Note: the PDK is modified. The flow below ran on IHP SG13G2 with a modified .lib file, in which the cells' delays, pin capacitances and power were randomly rescaled. The results are therefore not those of the original IHP SG13G2. The other PDK files (.lef, .gds, wire RC) are unchanged.

$ cat src/rtl/pc_pkg.sv
// pc_pkg: opcodes shared by the program counter and anything that drives it.
//   pc_op_t : 2-bit opcode, INC / JMP / CALL / RET.
package pc_pkg;

  typedef enum logic [1:0] {
    OP_INC  = 2'b00,
    OP_JMP  = 2'b01,
    OP_CALL = 2'b10,
    OP_RET  = 2'b11
  } pc_op_t;

endpackage

$ cat src/rtl/lifo_stack.sv
// lifo_stack: register-file return stack with an occupancy pointer.
//   clk, reset   : rising-edge clock, async active-high reset (clears occupancy)
//   push, din    : write din on top; ignored when full
//   pop          : discard the top entry; ignored when empty
//   dout         : current top entry (combinational, don't-care when empty)
//   depth        : occupied entries, 0..DEPTH
//   full, empty  : decoded from depth
module lifo_stack #(
  parameter int WIDTH = 8,
  parameter int DEPTH = 4
) (
  input  logic                       clk,
  input  logic                       reset,
  input  logic                       push,
  input  logic                       pop,
  input  logic [WIDTH-1:0]           din,
  output logic [WIDTH-1:0]           dout,
  output logic [$clog2(DEPTH+1)-1:0] depth,
  output logic                       full,
  output logic                       empty
);

  localparam int DW = $clog2(DEPTH+1);
  localparam int AW = (DEPTH > 1) ? $clog2(DEPTH) : 1;
  localparam logic [DW-1:0] FULL_CNT = DW'(DEPTH);

  logic [WIDTH-1:0] mem_q [DEPTH];
  logic [WIDTH-1:0] mem_d [DEPTH];
  logic [DW-1:0]    depth_q, depth_d;
  logic [DW-1:0]    top_cnt;
  logic [AW-1:0]    top_idx, wr_idx;
  logic             do_push, do_pop;

  assign full    = (depth_q == FULL_CNT);
  assign empty   = (depth_q == '0);
  assign depth   = depth_q;
  assign do_push = push & ~full;
  assign do_pop  = pop & ~empty;
  assign top_cnt = depth_q - 1'b1;
  assign top_idx = AW'(top_cnt);
  assign dout    = mem_q[top_idx];

  // A simultaneous push and pop replaces the top entry in place.
  assign wr_idx = do_pop ? top_idx : AW'(depth_q);

  always_comb begin
    mem_d   = mem_q;
    depth_d = depth_q;
    if (do_push) mem_d[wr_idx] = din;
    if (do_push && !do_pop) depth_d = depth_q + 1'b1;
    else if (do_pop && !do_push) depth_d = depth_q - 1'b1;
  end

  always_ff @(posedge clk or posedge reset) begin
    if (reset) depth_q <= '0;
    else       depth_q <= depth_d;
  end

  // Contents need no reset: depth alone decides what is valid.
  always_ff @(posedge clk) begin
    mem_q <= mem_d;
  end

endmodule

$ cat src/rtl/program_counter.sv
// program_counter: PC with hardware return-address stack and sticky errors.
//   clk, reset : rising-edge clock, async active-high reset
//   enable     : 0 holds count, stack and flags (err_clr still acts)
//   op         : INC / JMP / CALL / RET (pc_op_t encoding)
//   target     : JMP / CALL destination
//   err_clr    : clears ovf and unf; a same-cycle new error still sets
//   count      : registered program counter
//   depth      : occupied stack entries; empty/full decoded from it
//   ovf, unf   : sticky CALL-on-full / RET-on-empty flags
module program_counter
  import pc_pkg::*;
#(
  parameter int WIDTH = 8,
  parameter int DEPTH = 4
) (
  input  logic                       clk,
  input  logic                       reset,
  input  logic                       enable,
  input  logic [1:0]                 op,
  input  logic [WIDTH-1:0]           target,
  input  logic                       err_clr,
  output logic [WIDTH-1:0]           count,
  output logic [$clog2(DEPTH+1)-1:0] depth,
  output logic                       empty,
  output logic                       full,
  output logic                       ovf,
  output logic                       unf
);

  pc_op_t           op_e;
  logic [WIDTH-1:0] count_q, count_d, count_inc, stk_dout;
  logic             ovf_q, ovf_d, unf_q, unf_d;
  logic             is_call, is_ret, stk_full, stk_empty;

  assign op_e      = pc_op_t'(op);
  assign is_call   = enable && (op_e == OP_CALL);
  assign is_ret    = enable && (op_e == OP_RET);
  assign count_inc = count_q + 1'b1;

  lifo_stack #(.WIDTH(WIDTH), .DEPTH(DEPTH)) u_stack (
    .clk   (clk),
    .reset (reset),
    .push  (is_call & ~stk_full),
    .pop   (is_ret & ~stk_empty),
    .din   (count_inc),
    .dout  (stk_dout),
    .depth (depth),
    .full  (stk_full),
    .empty (stk_empty)
  );

  always_comb begin
    count_d = count_q;
    if (enable) begin
      unique case (op_e)
        OP_INC:  count_d = count_inc;
        OP_JMP:  count_d = target;
        OP_CALL: if (!stk_full)  count_d = target;
        OP_RET:  if (!stk_empty) count_d = stk_dout;
        default: count_d = count_q;
      endcase
    end
  end

  // Set beats clear, so an error in the clearing cycle is never lost.
  assign ovf_d = (is_call & stk_full)  | (ovf_q & ~err_clr);
  assign unf_d = (is_ret  & stk_empty) | (unf_q & ~err_clr);

  always_ff @(posedge clk or posedge reset) begin
    if (reset) begin
      count_q <= '0;
      ovf_q   <= 1'b0;
      unf_q   <= 1'b0;
    end else begin
      count_q <= count_d;
      ovf_q   <= ovf_d;
      unf_q   <= unf_d;
    end
  end

  assign count = count_q;
  assign empty = stk_empty;
  assign full  = stk_full;
  assign ovf   = ovf_q;
  assign unf   = unf_q;

endmodule

$ cat config.mk
export PLATFORM = ihp-sg13g2
export DESIGN_NAME = program_counter
export DESIGN_NICKNAME = d
export VERILOG_FILES = /design/src/rtl/pc_pkg.sv /design/src/rtl/lifo_stack.sv /design/src/rtl/program_counter.sv
export SDC_FILE = /design/constraint.sdc
export NUM_CORES = 1
export LEC_CHECK = 0
export ABC_AREA = 1
export BUFFER_PORTS_ARGS = -buffer_cell sg13g2_buf_2
export CORE_UTILIZATION = 40
export CTS_CLUSTER_SIZE = 7
export DETAILED_ROUTE_END_ITERATION = 10
export LIB_FILES = /design/modified/sg13g2_stdcell_typ_1p20V_25C.lib
export SYNTH_ARGS = -nofsm -noshare
export SYNTH_HDL_FRONTEND = slang
export SYNTH_SLANG_ARGS = --single-unit
$ cat constraint.sdc
create_clock -name clk -period 2.5 [get_ports clk]
set_input_delay 0.125 -clock clk [delete_from_list [all_inputs] [get_ports clk]]
set_output_delay 0.125 -clock clk [all_outputs]
set_load 0.005 [all_outputs]
$ cat ihp-sg13g2_excerpts/config.mk
# From ihp-sg13g2/config.mk (excerpt)
# The design's config.mk overrides what is set with ?=.
export DONT_USE_CELLS += \
sg13g2_lgcp_1 \
sg13g2_sighold \
sg13g2_slgcp_1 \
sg13g2_dfrbp_2
export IO_PLACER_V ?= Metal2
export IO_PLACER_H ?= Metal3
export CORE_MARGIN ?= 17.5
export PLACE_DENSITY ?= 0.65
export MIN_ROUTING_LAYER    ?= Metal2
export MAX_ROUTING_LAYER    ?= Metal5
$ cat ihp-sg13g2_excerpts/tech.lef
# From ihp-sg13g2/lef/sg13g2_tech.lef (excerpt)
LAYER Metal2
  TYPE ROUTING ;
  DIRECTION VERTICAL ;
  PITCH 0.48 ;
  WIDTH 0.20 ;
END Metal2
LAYER Metal3
  TYPE ROUTING ;
  DIRECTION HORIZONTAL ;
  PITCH 0.42 ;
  WIDTH 0.20 ;
END Metal3
LAYER Metal4
  TYPE ROUTING ;
  DIRECTION VERTICAL ;
  PITCH 0.48 ;
  WIDTH 0.20 ;
END Metal4
LAYER Metal5
  TYPE ROUTING ;
  DIRECTION HORIZONTAL ;
  PITCH 0.42 ;
  WIDTH 0.20 ;
END Metal5
# From ihp-sg13g2/lef/sg13g2_stdcell.lef (excerpt)
SITE CoreSite
  CLASS CORE ;
  SIZE 0.48 BY 3.78 ;
END CoreSite
$ cat ihp-sg13g2_excerpts/setRC.tcl
# From ihp-sg13g2/setRC.tcl (excerpt)
# kohm/um and pF/um, for estimates until the routed wires are extracted.
set_layer_rc -layer Metal2 -resistance 2.53519E-03 -capacitance 1.69121E-04
set_layer_rc -layer Metal3 -resistance 1.54329E-03 -capacitance 1.82832E-04
set_layer_rc -layer Metal4 -resistance 6.31424E-04 -capacitance 1.66454E-04
set_layer_rc -layer Metal5 -resistance 6.84051E-04 -capacitance 8.57431E-05
set_wire_rc -signal -resistance 2.07259E-03 -capacitance 1.73072E-04
set_wire_rc -clock -resistance 2.48603E-03 -capacitance 1.44812E-04
$ cat ihp-sg13g2_excerpts/modified/cells.lib
/* modified .lib: these are not the original PDK's values */
/* Excerpt of the modified library that the flow read. Cells: for some kinds of gate, the type with
   the most total area after synthesis of run 1. Some cells of the worst setup path after synthesis
   of run 1 are included. Delay tables are given for some arcs of that path, cut to the rows and
   columns near its slews and loads. Further tables are examples, with their first few index points
   only. Everything else is left out. */
/* /design/modified/sg13g2_stdcell_typ_1p20V_25C.lib (modified) */
library (sg13g2_stdcell_typ_1p20V_25C) {
  delay_model : table_lookup;
  capacitive_load_unit (1,pf);
  leakage_power_unit : "1pW";
  time_unit : "1ns";
  voltage_unit : "1V";
  nom_voltage : 1.2;
  power_lut_template (POWER_7x7ds1) {
    variable_1 : input_transition_time;
    variable_2 : total_output_net_capacitance;
  }
  lu_table_template (TIMING_DELAY_7x7ds1) {
    variable_1 : input_net_transition;
    variable_2 : total_output_net_capacitance;
  }
  power_lut_template (passive_POWER_7x1ds1) {
    variable_1 : input_transition_time;
  }
  cell (sg13g2_a21oi_1) {
    area : 9.072;
    cell_leakage_power : 42.3565;
    pin (Y) {
      direction : "output";
      function : "!((A1*A2)+B1)";
      max_capacitance : 0.3;
      timing () {
        related_pin : "A1";
        timing_sense : negative_unate;
        timing_type : combinational;
        cell_rise (TIMING_DELAY_7x7ds1) {
          index_1 ("0.0186, 0.0966, 0.174");
          index_2 ("0.001, 0.0234");
          values ( \
            "0.0487866, 0.185851", \
            "0.0755537, 0.219608", \
            "0.0902061, 0.24799" \
          );
        }
      }
      internal_power () {
        related_pin : "B1";
        rise_power (POWER_7x7ds1) {
          index_1 ("0.0186, 0.0966, 0.174");
          index_2 ("0.001, 0.0234");
          values ( \
            "0.00200635, 0.00240666", \
            "0.00195317, 0.00218401", \
            "0.00209094, 0.00211552" \
          );
        }
      }
    }
    pin (A1) {
      direction : "input";
      capacitance : 0.00388796;
    }
    pin (A2) {
      direction : "input";
      capacitance : 0.00393384;
    }
    pin (B1) {
      direction : "input";
      capacitance : 0.00371299;
    }
  }
  cell (sg13g2_and2_1) {
    area : 9.072;
    cell_leakage_power : 110.088;
    pin (X) {
      direction : "output";
      function : "(A*B)";
      max_capacitance : 0.3;
      timing () {
        related_pin : "A";
        timing_sense : positive_unate;
        timing_type : combinational;
        cell_rise (TIMING_DELAY_7x7ds1) {
          index_1 ("0.0186, 0.0966, 0.174");
          index_2 ("0.001, 0.0234, 0.039");
          values ( \
            "0.0636456, 0.129679, 0.171634", \
            "0.0945477, 0.161515, 0.203397", \
            "0.114827, 0.182587, 0.224686" \
          );
        }
      }
    }
    pin (A) {
      direction : "input";
      capacitance : 0.00233916;
    }
    pin (B) {
      direction : "input";
      capacitance : 0.00233323;
    }
  }
  cell (sg13g2_buf_4) {
    area : 14.5152;
    pin (X) {
      direction : "output";
      function : "A";
      max_capacitance : 1.2;
      timing () {
        related_pin : "A";
        timing_sense : positive_unate;
        timing_type : combinational;
        cell_fall (TIMING_DELAY_7x7ds1) {
          index_1 ("0.174, 0.3294");
          index_2 ("0.001, 0.0936");
          values ( \
            "0.09962, 0.153457", \
            "0.127715, 0.185427" \
          );
        }
      }
    }
    pin (A) {
      direction : "input";
      capacitance : 0.00333193;
    }
  }
  cell (sg13g2_buf_8) {
    area : 23.5872;
    cell_leakage_power : 290.93;
    pin (X) {
      direction : "output";
      function : "A";
      max_capacitance : 2.4;
      timing () {
        related_pin : "A";
        timing_sense : positive_unate;
        timing_type : combinational;
        cell_rise (TIMING_DELAY_7x7ds1) {
          index_1 ("0.0186, 0.0966, 0.174");
          index_2 ("0.001, 0.1872");
          values ( \
            "0.0446963, 0.102969", \
            "0.0749428, 0.134156", \
            "0.0946208, 0.155405" \
          );
        }
      }
    }
    pin (A) {
      direction : "input";
      capacitance : 0.0077092;
    }
  }
  cell (sg13g2_dfrbpq_1) {
    area : 48.9888;
    cell_leakage_power : 219.522;
    pin (Q) {
      direction : "output";
      function : "IQ";
      max_capacitance : 0.3;
      timing () {
        related_pin : "CLK";
        timing_sense : non_unate;
        timing_type : rising_edge;
        cell_rise (TIMING_DELAY_7x7ds1) {
          index_1 ("0.0186, 0.0966");
          index_2 ("0.001, 0.0234");
          values ( \
            "0.154749, 0.21934", \
            "0.191944, 0.257105" \
          );
        }
      }
    }
    pin (CLK) {
      direction : "input";
      capacitance : 0.00360058;
      internal_power () {
        rise_power (passive_POWER_7x1ds1) {
          index_1 ("0.0186, 0.0966, 0.174");
          values ( \
            "0.0108259, 0.0104473, 0.0104732" \
          );
        }
      }
    }
    pin (D) {
      direction : "input";
      capacitance : 0.00184551;
    }
    pin (RESET_B) {
      direction : "input";
      capacitance : 0.00661266;
    }
    ff (IQ,IQN) {
      clear : "RESET_B'";
      clocked_on : "CLK";
      next_state : "D";
    }
  }
  cell (sg13g2_inv_1) {
    area : 5.4432;
    cell_leakage_power : 46.6224;
    pin (Y) {
      direction : "output";
      function : "!(A)";
      max_capacitance : 0.3;
    }
    pin (A) {
      direction : "input";
      capacitance : 0.0025807;
    }
  }
  cell (sg13g2_inv_4) {
    area : 10.8864;
    pin (Y) {
      direction : "output";
      function : "!(A)";
      max_capacitance : 1.2;
      timing () {
        related_pin : "A";
        timing_sense : negative_unate;
        timing_type : combinational;
        cell_fall (TIMING_DELAY_7x7ds1) {
          index_1 ("0.0186, 0.0966");
          index_2 ("0.001, 0.0936");
          values ( \
            "0.0203308, 0.0901429", \
            "0.0399754, 0.147096" \
          );
        }
      }
    }
    pin (A) {
      direction : "input";
      capacitance : 0.010099;
    }
  }
  cell (sg13g2_mux2_1) {
    area : 18.144;
    cell_leakage_power : 140.413;
    pin (X) {
      direction : "output";
      function : "(!S*A0)+(S*A1)";
      max_capacitance : 0.3;
      timing () {
        related_pin : "A0";
        timing_sense : positive_unate;
        timing_type : combinational;
        cell_rise (TIMING_DELAY_7x7ds1) {
          index_1 ("0.0186, 0.0966");
          index_2 ("0.001, 0.0234");
          values ( \
            "0.0567666, 0.107509", \
            "0.0822841, 0.133266" \
          );
        }
      }
    }
    pin (A0) {
      direction : "input";
      capacitance : 0.00244688;
    }
    pin (A1) {
      direction : "input";
      capacitance : 0.00253846;
    }
    pin (S) {
      direction : "input";
      capacitance : 0.00444427;
    }
  }
  cell (sg13g2_nand2_1) {
    area : 7.2576;
    cell_leakage_power : 50.3723;
    pin (Y) {
      direction : "output";
      function : "!(A*B)";
      max_capacitance : 0.3;
      internal_power () {
        related_pin : "B";
        rise_power (POWER_7x7ds1) {
          index_1 ("0.0186, 0.0966");
          index_2 ("0.001, 0.0234, 0.039");
          values ( \
            "0.0015537, 0.00167122, 0.00165156", \
            "0.00143219, 0.00156279, 0.00156693" \
          );
        }
      }
    }
    pin (A) {
      direction : "input";
      capacitance : 0.00277049;
    }
    pin (B) {
      direction : "input";
      capacitance : 0.002859;
    }
  }
  cell (sg13g2_nand3b_1) {
    area : 12.7008;
    pin (Y) {
      direction : "output";
      function : "!(!A_N*B*C)";
      max_capacitance : 0.3;
      timing () {
        related_pin : "C";
        timing_sense : negative_unate;
        timing_type : combinational;
        cell_fall (TIMING_DELAY_7x7ds1) {
          index_1 ("0.0966, 0.174, 0.3294, 0.6408");
          index_2 ("0.001, 0.0234, 0.039");
          values ( \
            "0.107379, 0.285958, 0.404039", \
            "0.128432, 0.318815, 0.438433", \
            "0.157818, 0.375323, 0.501732", \
            "0.19662, 0.469291, 0.611012" \
          );
        }
      }
    }
    pin (A_N) {
      direction : "input";
      capacitance : 0.00213366;
    }
    pin (B) {
      direction : "input";
      capacitance : 0.00285417;
    }
    pin (C) {
      direction : "input";
      capacitance : 0.00287025;
    }
  }
  cell (sg13g2_nor2_1) {
    area : 7.2576;
    cell_leakage_power : 38.974;
    pin (Y) {
      direction : "output";
      function : "!(A+B)";
      max_capacitance : 0.3;
    }
    pin (A) {
      direction : "input";
      capacitance : 0.00328393;
    }
    pin (B) {
      direction : "input";
      capacitance : 0.00315258;
    }
  }
  cell (sg13g2_nor2_2) {
    area : 10.8864;
    pin (Y) {
      direction : "output";
      function : "!(A+B)";
      max_capacitance : 0.3;
      timing () {
        related_pin : "B";
        timing_sense : negative_unate;
        timing_type : combinational;
        cell_fall (TIMING_DELAY_7x7ds1) {
          index_1 ("0.0966, 0.174, 0.3294");
          index_2 ("0.001, 0.0234");
          values ( \
            "0.047519, 0.107071", \
            "0.0597556, 0.138823", \
            "0.0745109, 0.184935" \
          );
        }
      }
    }
    pin (A) {
      direction : "input";
      capacitance : 0.00626759;
    }
    pin (B) {
      direction : "input";
      capacitance : 0.00605267;
    }
  }
  cell (sg13g2_o21ai_1) {
    area : 9.072;
    cell_leakage_power : 49.3896;
    pin (Y) {
      direction : "output";
      function : "!((A1+A2)*B1)";
      max_capacitance : 0.3;
      timing () {
        related_pin : "A1";
        timing_sense : negative_unate;
        timing_type : combinational;
        cell_rise (TIMING_DELAY_7x7ds1) {
          index_1 ("0.0186, 0.0966");
          index_2 ("0.001, 0.0234, 0.039");
          values ( \
            "0.0761993, 0.254935, 0.377322", \
            "0.108697, 0.291876, 0.414586" \
          );
        }
      }
    }
    pin (A1) {
      direction : "input";
      capacitance : 0.00289953;
    }
    pin (A2) {
      direction : "input";
      capacitance : 0.00287292;
    }
    pin (B1) {
      direction : "input";
      capacitance : 0.00276028;
    }
  }
  cell (sg13g2_or2_1) {
    area : 9.072;
    cell_leakage_power : 64.3412;
    pin (X) {
      direction : "output";
      function : "(A+B)";
      max_capacitance : 0.3;
      timing () {
        related_pin : "A";
        timing_sense : positive_unate;
        timing_type : combinational;
        cell_rise (TIMING_DELAY_7x7ds1) {
          index_1 ("0.0186, 0.0966");
          index_2 ("0.001, 0.0234, 0.039");
          values ( \
            "0.054112, 0.117447, 0.159143", \
            "0.0897892, 0.153627, 0.195373" \
          );
        }
      }
    }
    pin (A) {
      direction : "input";
      capacitance : 0.00259219;
    }
    pin (B) {
      direction : "input";
      capacitance : 0.00241198;
    }
  }
  cell (sg13g2_tiehi) {
    area : 7.2576;
    cell_leakage_power : 33.6783;
    pin (L_HI) {
      direction : "output";
      function : "1";
    }
  }
  cell (sg13g2_xnor2_1) {
    area : 14.5152;
    cell_leakage_power : 95.4358;
    pin (Y) {
      direction : "output";
      function : "!(A^B)";
      max_capacitance : 0.3;
      timing () {
        related_pin : "A";
        timing_sense : non_unate;
        timing_type : combinational;
        cell_rise (TIMING_DELAY_7x7ds1) {
          index_1 ("0.0186, 0.0966");
          index_2 ("0.001, 0.0234, 0.039");
          values ( \
            "0.0734347, 0.25166, 0.373068", \
            "0.110616, 0.295087, 0.416987" \
          );
        }
      }
    }
    pin (A) {
      direction : "input";
      capacitance : 0.00528448;
    }
    pin (B) {
      direction : "input";
      capacitance : 0.00478301;
    }
  }
}
(results with the modified .lib)
# The excerpt's cells in the synthesized netlist of run 1
[synth_cells_by_type]
columns = ["cell", "count", "area_um2"]
rows = [
  ["dfrbpq_1", 45, 2204.5],
  ["a21oi_1", 27, 244.9],
  ["nand2_1", 31, 225.0],
  ["o21ai_1", 24, 217.7],
  ["nor2_1", 27, 196.0],
  ["inv_1", 27, 147.0],
  ["mux2_1", 8, 145.2],
  ["xnor2_1", 6, 87.1],
  ["buf_8", 2, 47.2],
  ["nor2_2", 4, 43.5],
  ["inv_4", 3, 32.7],
  ["buf_4", 2, 29.0],
  ["and2_1", 3, 27.2],
  ["nand3b_1", 1, 12.7],
  ["or2_1", 1, 9.1],
  ["tiehi", 1, 7.3],
  ["other types (13)", 49, 518.2],
  ["total", 261, 4194.2],
]

# Cell delays on the worst setup path before layout of run 1
# Ideal clock, no wire load.
[synth_launch]
path_kind = "register to register"
launch_clk_at_ns = 0.0000
[synth_path_arcs]
columns = ["cell", "arc", "edge_in_out", "input_slew_ns", "fanout", "output_load_pF", "arc_delay_ns"]
rows = [
  ["dfrbpq_1", "CLK -> Q", "rise -> rise", 0.0000, 2, 0.0128, 0.1799],
  ["buf_8", "A -> X", "rise -> rise", 0.0620, 8, 0.0408, 0.0741],
  ["inv_4", "A -> Y", "rise -> fall", 0.0283, 6, 0.0261, 0.0430],
  ["nor2_2", "A -> Y", "fall -> rise", 0.0343, 9, 0.0353, 0.1810],
  ["nor2_2", "B -> Y", "rise -> fall", 0.1986, 3, 0.0095, 0.0938],
  ["o21ai_1", "A1 -> Y", "fall -> rise", 0.0761, 3, 0.0154, 0.2172],
  ["nand3b_1", "C -> Y", "rise -> fall", 0.2151, 5, 0.0141, 0.2518],
  ["buf_4", "A -> X", "fall -> fall", 0.1939, 10, 0.0306, 0.1206],
  ["o21ai_1", "A1 -> Y", "fall -> rise", 0.0354, 1, 0.0018, 0.0899],
]
[synth_capture]
arrival_time_ns = 1.2514
required_time_ns = 2.3656
path_slack_ns = 1.1143

(results with the modified .lib)
==> key figures, run 1 <==
Status
  – Status: completed

Logic synthesis
  – Syn_area_per_cell: 16.07 um^2
  – Compound-Gate Fraction of Synth Area: 16.85%
  – XOR/XNOR Fraction of Synth Area: 2.769%
  – Synth Register Bits: 45
  – Synthesized instance count: 261
  – Post-synth top area share: 52.56%
  – Register area share after synthesis: 52.56%
  – Dominant cell type by area after synthesis: dfrbpq_1
  – Netlist Area Pre-Place: 4195 um^2
  – Yosys cell types: 29
  – Yosys warns: 1
  – Synth area leaders: dfrbpq_1 53%, a21oi_1 5.8%, nand2_1 5.4%
  – Largest family of logic cells by synthesized area: simple AND/OR/NAND/NOR gates
  – Area share of and/or/nand/nor cells after synthesis: 17.09%
  – Mux cell area share after synthesis: 3.461%

Floorplanning
  – Die area: 18880 um^2
  – Tap cells: 0
  – Die W: 137.4 um
  – Initial core utilization: 41.94%
  – Die Y: 137.4 um
  – Rows: 26
  – Core Footprint: 10000 um^2
  – I/O Pins: 29

Min path
  – Hold_sp: err_clr
  – WHS Path Cells: 2
  – Hold crit path type: input port to flip-flop
  – End of the worst hold path: ovf$_DFF_PP0_

Worst setup path
  – Crit path DAT: 1.89 ns
  – Worst R2R Path Depth: 8
  – Crit path kind: flip-flop to flip-flop
  – Critical path capture point type: flip-flop
  – CP peak stage delay: 0.48 ns
  – Required time of the worst setup path: 2.53 ns
  – R2r endpoint: u_stack.mem_q[13]$_DFFE_PP_
  – Crit path max fanout: 8
  – Crit path cell chain: buf_1 -> inv_4 -> nor2_2 -> nor2_2 -> o21ai_1 -> nand3b_1 -> buf_1 -> o21ai_1
  – Critical path startpoint category: flip-flop
  – Setup slack, reg-to-reg: 0.64 ns
  – Reg-to-reg critical path startpoint: u_stack.depth[0]$_DFFE_PP0P_
  – CP max-delay cell: nand3b_1
  – CP startpoint: u_stack.depth[0]$_DFFE_PP0P_

Power and ir drop
  – Peak supply drop: 4388 uV
  – Clock share of power: 13.3%
  – Switching power share of the total: 30.12%
  – Power Internal: 1840 uW
  – Reg power frac: 57.8%
  – Power density over the cells: 545.0 nW/um^2
  – Switching Power: 793.2 uW
  – Comb power frac: 28.9%
  – P_leak: 0.1914 uW

Placement
  – Placed wire-length estimate: 6523 um
  – IO buf count: 28
  – RD Place Congestion: 0.5191
  – Cell Area, Placed: 4658 um^2

STA
  – Post-layout min period: 1.857 ns
  – Unrepaired setup endpoints after global routing: false
  – Setup tns final: 0 ns
  – Worst slew pin tran: 0.5864 ns
  – Final period util: 74.29%
  – Finish-stage setup viols: 0
  – Rel. slew slack: 76.61%
  – Final hold vios: 0
  – Slew Viols, Final: 0
  – Worst Clk Skew: 0.005642 ns
  – Pins over their fanout limit: 0
  – Fmax: 538.4 MHz

Cells and area
  – Final Cell Area: 4832 um^2
  – # diodes: 0
  – Layout cell share with drive strength beyond 1: 15.73%
  – Nets: 350
  – Synth-to-Final Area Change: 15.18%
  – FILL cells: 608

Routing
  – First-pass iteration count of the detailed router: 4
  – Vias/cell: 5.718
  – Detailed Route WL: 8233 um
  – Drt initial violations: 143
  – Metal2 WL: 4016 um
  – Metal3 wire len: 4004 um
  – Number of remaining DRC errors: 0
  – Remaining antenna violation count: 0
  – Metal4 WL: 212 um
  – Routed length per instance: 24.43 um
  – Vias after detailed routing: 1927

CTS
  – Hold Buf Count CTS: 0
  – CTS tree: done
  – CTS clk-pin slew, worst paths: 0.04 ns
  – Clock latency on the worst-skew pair: 0.18 ns
  – H-tree levels: 3
  – Clk sinks: 45
  – Post-CTS setup buffer count: 0
  – Post-cts sizing count: 0
  – Clock root buffer: buf_4
  – Max clock buf depth: 2
  – Num CTS Buffers: 9

Global route
  – Grt total ovfl: 0
  – First-pass GRT wire length: 13150 um
  – Number of global-route vias before repair: 2051
  – Antenna violations before repair: 0
  – Pin count of the biggest net entering global routing: 9
  – Total GRT Usage: 6.277%

Flow run
  – Maxcap violations: 0
[power by group through the flow]
stage	registers [uW]	logic, uW	clock network, uW
after floorplan	1490	556	0
after global placement	1530	753	0
after detailed placement	1540	762	0
after CTS	1530	766	360
after global routing	1550	863	387
final	1520	761	349
[sequential cells by signal, indices dropped and copies added, names as in the netlist]
name	flops
ovf	1
count	8
unf	1
u_stack.depth	3
u_stack.mem_q	32
[cells in the mapped netlist (all sizes together)]
master	count
nand2b	7
a22oi	19
nand4	1
or2	1
nor2b	3
a21o	3
mux2	8
and2	3
nand2	34
xnor2	6
nor3	3
nand3	3
inv	31
o21ai	24
a21oi	27
nand3b	1
xor2	2
nor2	31
tiehi	1
buf	8
dfrbpq	45
[metal layers]
metal   share of wire [%]  track usage (%)
Metal2                 49            14.75
Metal3                 49            10.80
Metal4                2.6                0
Metal5                  0                0
[worst max path at each step]
stage / depth (start not counted) / endpoint / slack [ns]
finish: 8 / u_stack.mem_q[13]$_DFFE_PP_ / 0.64
global route: 9 / count[7]$_DFFE_PP0P_ / 0.45
CTS: 6 / u_stack.mem_q[13]$_DFFE_PP_ / 0.65
detailed placement: 6 / u_stack.mem_q[13]$_DFFE_PP_ / 0.67
global placement: 8 / u_stack.mem_q[13]$_DFFE_PP_ / 0.75
floorplan: 8 / u_stack.mem_q[15]$_DFFE_PP_ / 1.11
[area by class of cell]
type	count	area, um^2	area share (%)
sequential	45	2205	45.63
timing repair buffer	41	348.4	7.210
multi-input combinational	176	1686	34.89
inverter	31	186.9	3.868
tie	32	232.2	4.807
clock buffer	12	174.2	3.605
[critical path, delay by kind of cell, from the launching register on]
| family | cells | cell delay (ns) |
|---|---|---|
| simple gates | 3 | 0.66 |
| buf+inv | 3 | 0.46 |
| flops | 1 | 0.19 |
| compound gates | 2 | 0.40 |
[logic make-up (layout without fill, tap and decap cells)]
| kind of cell | Yosys count | after routing |
|---|---|---|
| and+or+nand+nor | 87 | 87 |
| buffers and inverters | 39 | 84 |
| muxes | 8 | 8 |
| AOI/OAI and AO/OA | 73 | 73 |
| DFF | 45 | 45 |
| other | 1 | 32 |
| xor gates and xnor gates | 8 | 8 |
[cells in the final DEF (no fill, tap or decap)]
master / netlist / layout
tiehi: 1 / 32
nand3b_1: 1 / 1
nand4_1: 1 / 1
xor2_1: 2 / 2
buf_1: 1 / 13
inv_2: 1 / 1
a21o_1: 3 / 3
or2_1: 1 / 1
dfrbpq_1: 45 / 45
nand3_1: 3 / 3
and2_1: 3 / 3
inv_1: 27 / 27
xnor2_1: 6 / 6
nor3_2: 2 / 2
a21oi_1: 27 / 27
o21ai_1: 24 / 24
nand2_2: 3 / 3
nand2_1: 31 / 31
nor3_1: 1 / 1
nand2b_1: 7 / 7
a22oi_1: 19 / 19
mux2_1: 8 / 8
inv_4: 3 / 3
nor2b_1: 3 / 3
buf_4: 2 / 12
nor2_2: 4 / 4
buf_2: 3 / 28
nor2_1: 27 / 27
[through the flow]
stage	power (uW)	worst slack, ns	utilization (%)	instances	hold WS [ns]
after CTS	2652	0.6489	48.31	337	0.09056
after floorplan	2044	1.114	-	292	0.2154
after global placement	2286	0.7481	46.57	325	0.2747
after global routing	2798	0.4498	48.31	337	0.09530
final	2633	0.6427	48.31	337	0.1032
after detailed placement	2299	0.6719	46.57	325	0.2826
Note: power is estimated with default switching activity, not from simulation.
==> run 2: changes to the inputs <==
clock period = 1.55 ns   (was 2.5 ns; I/O delays follow)
(results with the modified .lib)
==> run 2 against run 1 <==
Against the previous run: sequential share of layout area shrank 1.6 points; count of clock-buffer cells in the layout is the same; clock skew shrank 0.0012 ns; highest routed layer is now Metal5.
==> key figures, run 2 (synthesis results as in run 1) <==
Status
  – Status: completed

Worst setup path
  – Setup slack, reg-to-reg: 0.15 ns (-0.50 ns)
  – Critical path capture point type: flip-flop
  – CP Capture Point: count[5]$_DFFE_PP0P_
  – Required time of the worst setup path: 1.60 ns (-0.93 ns)
  – R2r endpoint: count[5]$_DFFE_PP0P_
  – Crit path cell chain: nor2_2 -> buf_1 -> inv_4 -> nor2_1 -> buf_1 -> nand2b_1 -> nand2_1 -> inv_1 -> nand2_1 -> nor2_1 -> a22oi_1
  – Worst R2R Path Depth: 11 (+3)
  – Reg-to-reg critical path startpoint: u_stack.depth[0]$_DFFE_PP0P_
  – Crit path max fanout: 6 (-2)
  – CP peak stage delay: 0.23 ns (-0.25 ns)
  – CP startpoint: u_stack.depth[0]$_DFFE_PP0P_
  – Critical path startpoint category: flip-flop
  – CP max-delay cell: dfrbpq_1
  – Crit path kind: flip-flop to flip-flop
  – Crit path DAT: 1.45 ns (-0.44 ns)

Routing
  – Routed length per instance: 23.51 um (-3.8%)
  – Remaining antenna violation count: 0 (unchanged)
  – Detailed Route WL: 8417 um (+2.2%)
  – Number of remaining DRC errors: 0 (unchanged)
  – Metal3 wire len: 4082 um (+1.9%)
  – Metal4 WL: 472 um (+120%)
  – Vias/cell: 5.693 (-0.44%)
  – Metal2 WL: 3817 um (-5.0%)
  – Vias after detailed routing: 2038 (+5.8%)
  – First-pass iteration count of the detailed router: 4 (unchanged)
  – Drt initial violations: 166 (+16%)

Min path
  – Hold crit path type: input port to flip-flop

Cells and area
  – Commonest cells after routing, fill and taps aside: 45 x dfrbpq_1, 33 x buf_2, 32 x tiehi, 31 x nand2_1, 28 x buf_1
  – Synth-to-Final Area Change: 19.38%
  – Final Non-Filler Cells: 358 (+6.2%)
  – Nets: 371 (+6.0%)
  – FILL cells: 597 (-1.8%)
  – Layout cell share with drive strength beyond 1: 16.76% (+1.0 points)
  – Max reg flops: 32 (unchanged)
  – # diodes: 0 (unchanged)
  – Largest Register: u_stack.mem_q
  – Leading cell type in the layout, fill and taps excluded: dfrbpq_1

Floorplanning
  – Tap cells: 0 (unchanged)
  – Rows: 26 (unchanged)
  – Die Y: 137.4 um (unchanged)
  – Core Footprint: 10000 um^2 (unchanged)
  – Die W: 137.4 um (unchanged)
  – I/O Pins: 29 (unchanged)
  – Initial core utilization: 41.94% (unchanged)
  – Die area: 18880 um^2 (unchanged)

Global route
  – Total GRT Usage: 6.377% (+0.10 points)
  – Pin count of the biggest net entering global routing: 9 (unchanged)
  – Grt total ovfl: 0 (unchanged)
  – First-pass GRT wire length: 13240 um (+0.71%)
  – Number of global-route vias before repair: 2102 (+2.5%)
  – Antenna violations before repair: 0 (unchanged)

STA
  – Pins over their fanout limit: 0 (unchanged)
  – Final period util: 90.59% (+16 points)
  – Worst slew pin tran: 0.3859 ns (-0.2005 ns)
  – Setup tns final: 0 ns (unchanged)
  – Unrepaired setup endpoints after global routing: false
  – Finish-stage setup viols: 0 (unchanged)
  – Slew Viols, Final: 0 (unchanged)
  – Rel. slew slack: 84.61% (+8.0 points)
  – Final hold vios: 0 (unchanged)
  – Post-layout min period: 1.404 ns (-0.4532 ns)
  – Worst Clk Skew: 0.004419 ns (-0.001223 ns)
  – Fmax: 712.2 MHz (+32%)

CTS
  – Clk sinks: 45 (unchanged)
  – H-tree levels: 3 (unchanged)
  – Clock root buffer: buf_4
  – Clock latency on the worst-skew pair: 0.18 ns (about the same)
  – Max clock buf depth: 2 (unchanged)
  – Hold Buf Count CTS: 0 (unchanged)
  – CTS clk-pin slew, worst paths: 0.04 ns (about the same)
  – CTS tree: done
  – Num CTS Buffers: 9 (unchanged)

Placement
  – RD Place Congestion: 0.5174 (-0.33%)
  – IO buf count: 28 (unchanged)
  – Dpl cells: 338 (+4.0%)
  – Placed wire-length estimate: 6622 um (+1.5%)

Power and ir drop
  – Power density over the cells: 862.9 nW/um^2 (+58%)
  – P_leak: 0.1851 uW (-3.3%)
  – Peak supply drop: 4858 uV (+11%)

Flow run
  – Maxcap violations: 0 (unchanged)
## run 2: cell count changes in the layout (fill, tap and decap cells not counted), sizes merged
cell,previous run,this run
buf,53,74
## run 2: area by class of cell
type | instances | area [um^2] | share of cell area, %
inverters | 31 | 186.9 | 3.732
multi-input cells | 176 | 1693 | 33.80
tie cells | 32 | 232.2 | 4.638
clock buffers | 12 | 174.2 | 3.478
repair buffers | 62 | 517.1 | 10.33
flip-flops and latches | 45 | 2205 | 44.02
## run 2: critical path, delay by kind of cell, from the launching register on
family,cells,cell delay (ns)
buf+inv,4,0.41
flops,1,0.23
simple gates,6,0.54
compound gates,1,0.09
## run 2: worst min-delay path by stage
stage,start,end,slack (ns),depth (start not counted)
after floorplan,err_clr,ovf$_DFF_PP0_,0.17,1
after global placement,err_clr,ovf$_DFF_PP0_,0.22,2
after detailed placement,err_clr,ovf$_DFF_PP0_,0.24,2
after CTS,err_clr,ovf$_DFF_PP0_,0.04,2
after global routing,err_clr,ovf$_DFF_PP0_,0.04,2
final,err_clr,ovf$_DFF_PP0_,0.05,2
## run 2: metal layers
metal   up-vias  share of wire (%)  track usage (%)
Metal5        -               0.51                0
Metal1     1066                  -                -
Metal4        3                5.6           0.4876
Metal2      902                 45            14.38
Metal3       67                 48            11.06
## run 2: timing repair
action                                  in CTS  in global routing
endpoints found under the setup margin       0                 22
gates resized for setup                      0                  1
setup buffers                                0                  8
## run 2: where the power goes
part           switching [uW]  total, uW  internal (uW)
Sequential                218       2460           2240
Clock                     294        559            264
Combinational             791       1310            517
Total                    1300       4320           3020
## run 2: through the flow
stage / area [um^2] / setup slack [ns] / hold slack [ns] / total power [uW] / util (%)
6_report: 5008 / 0.1459 / 0.05072 / 4321 / 50.07
5_1_grt: 5008 / 0.02692 / 0.04051 / 4597 / 50.07
4_1_cts: 4930 / 0.02208 / 0.04104 / 4294 / 49.29
3_5_place_dp: 4756 / 0.04269 / 0.2359 / 3733 / 47.55
3_3_place_gp: 4756 / 0.06320 / 0.2245 / 3712 / 47.55
2_1_floorplan: 4420 / 0.1643 / 0.1679 / 3296 / -
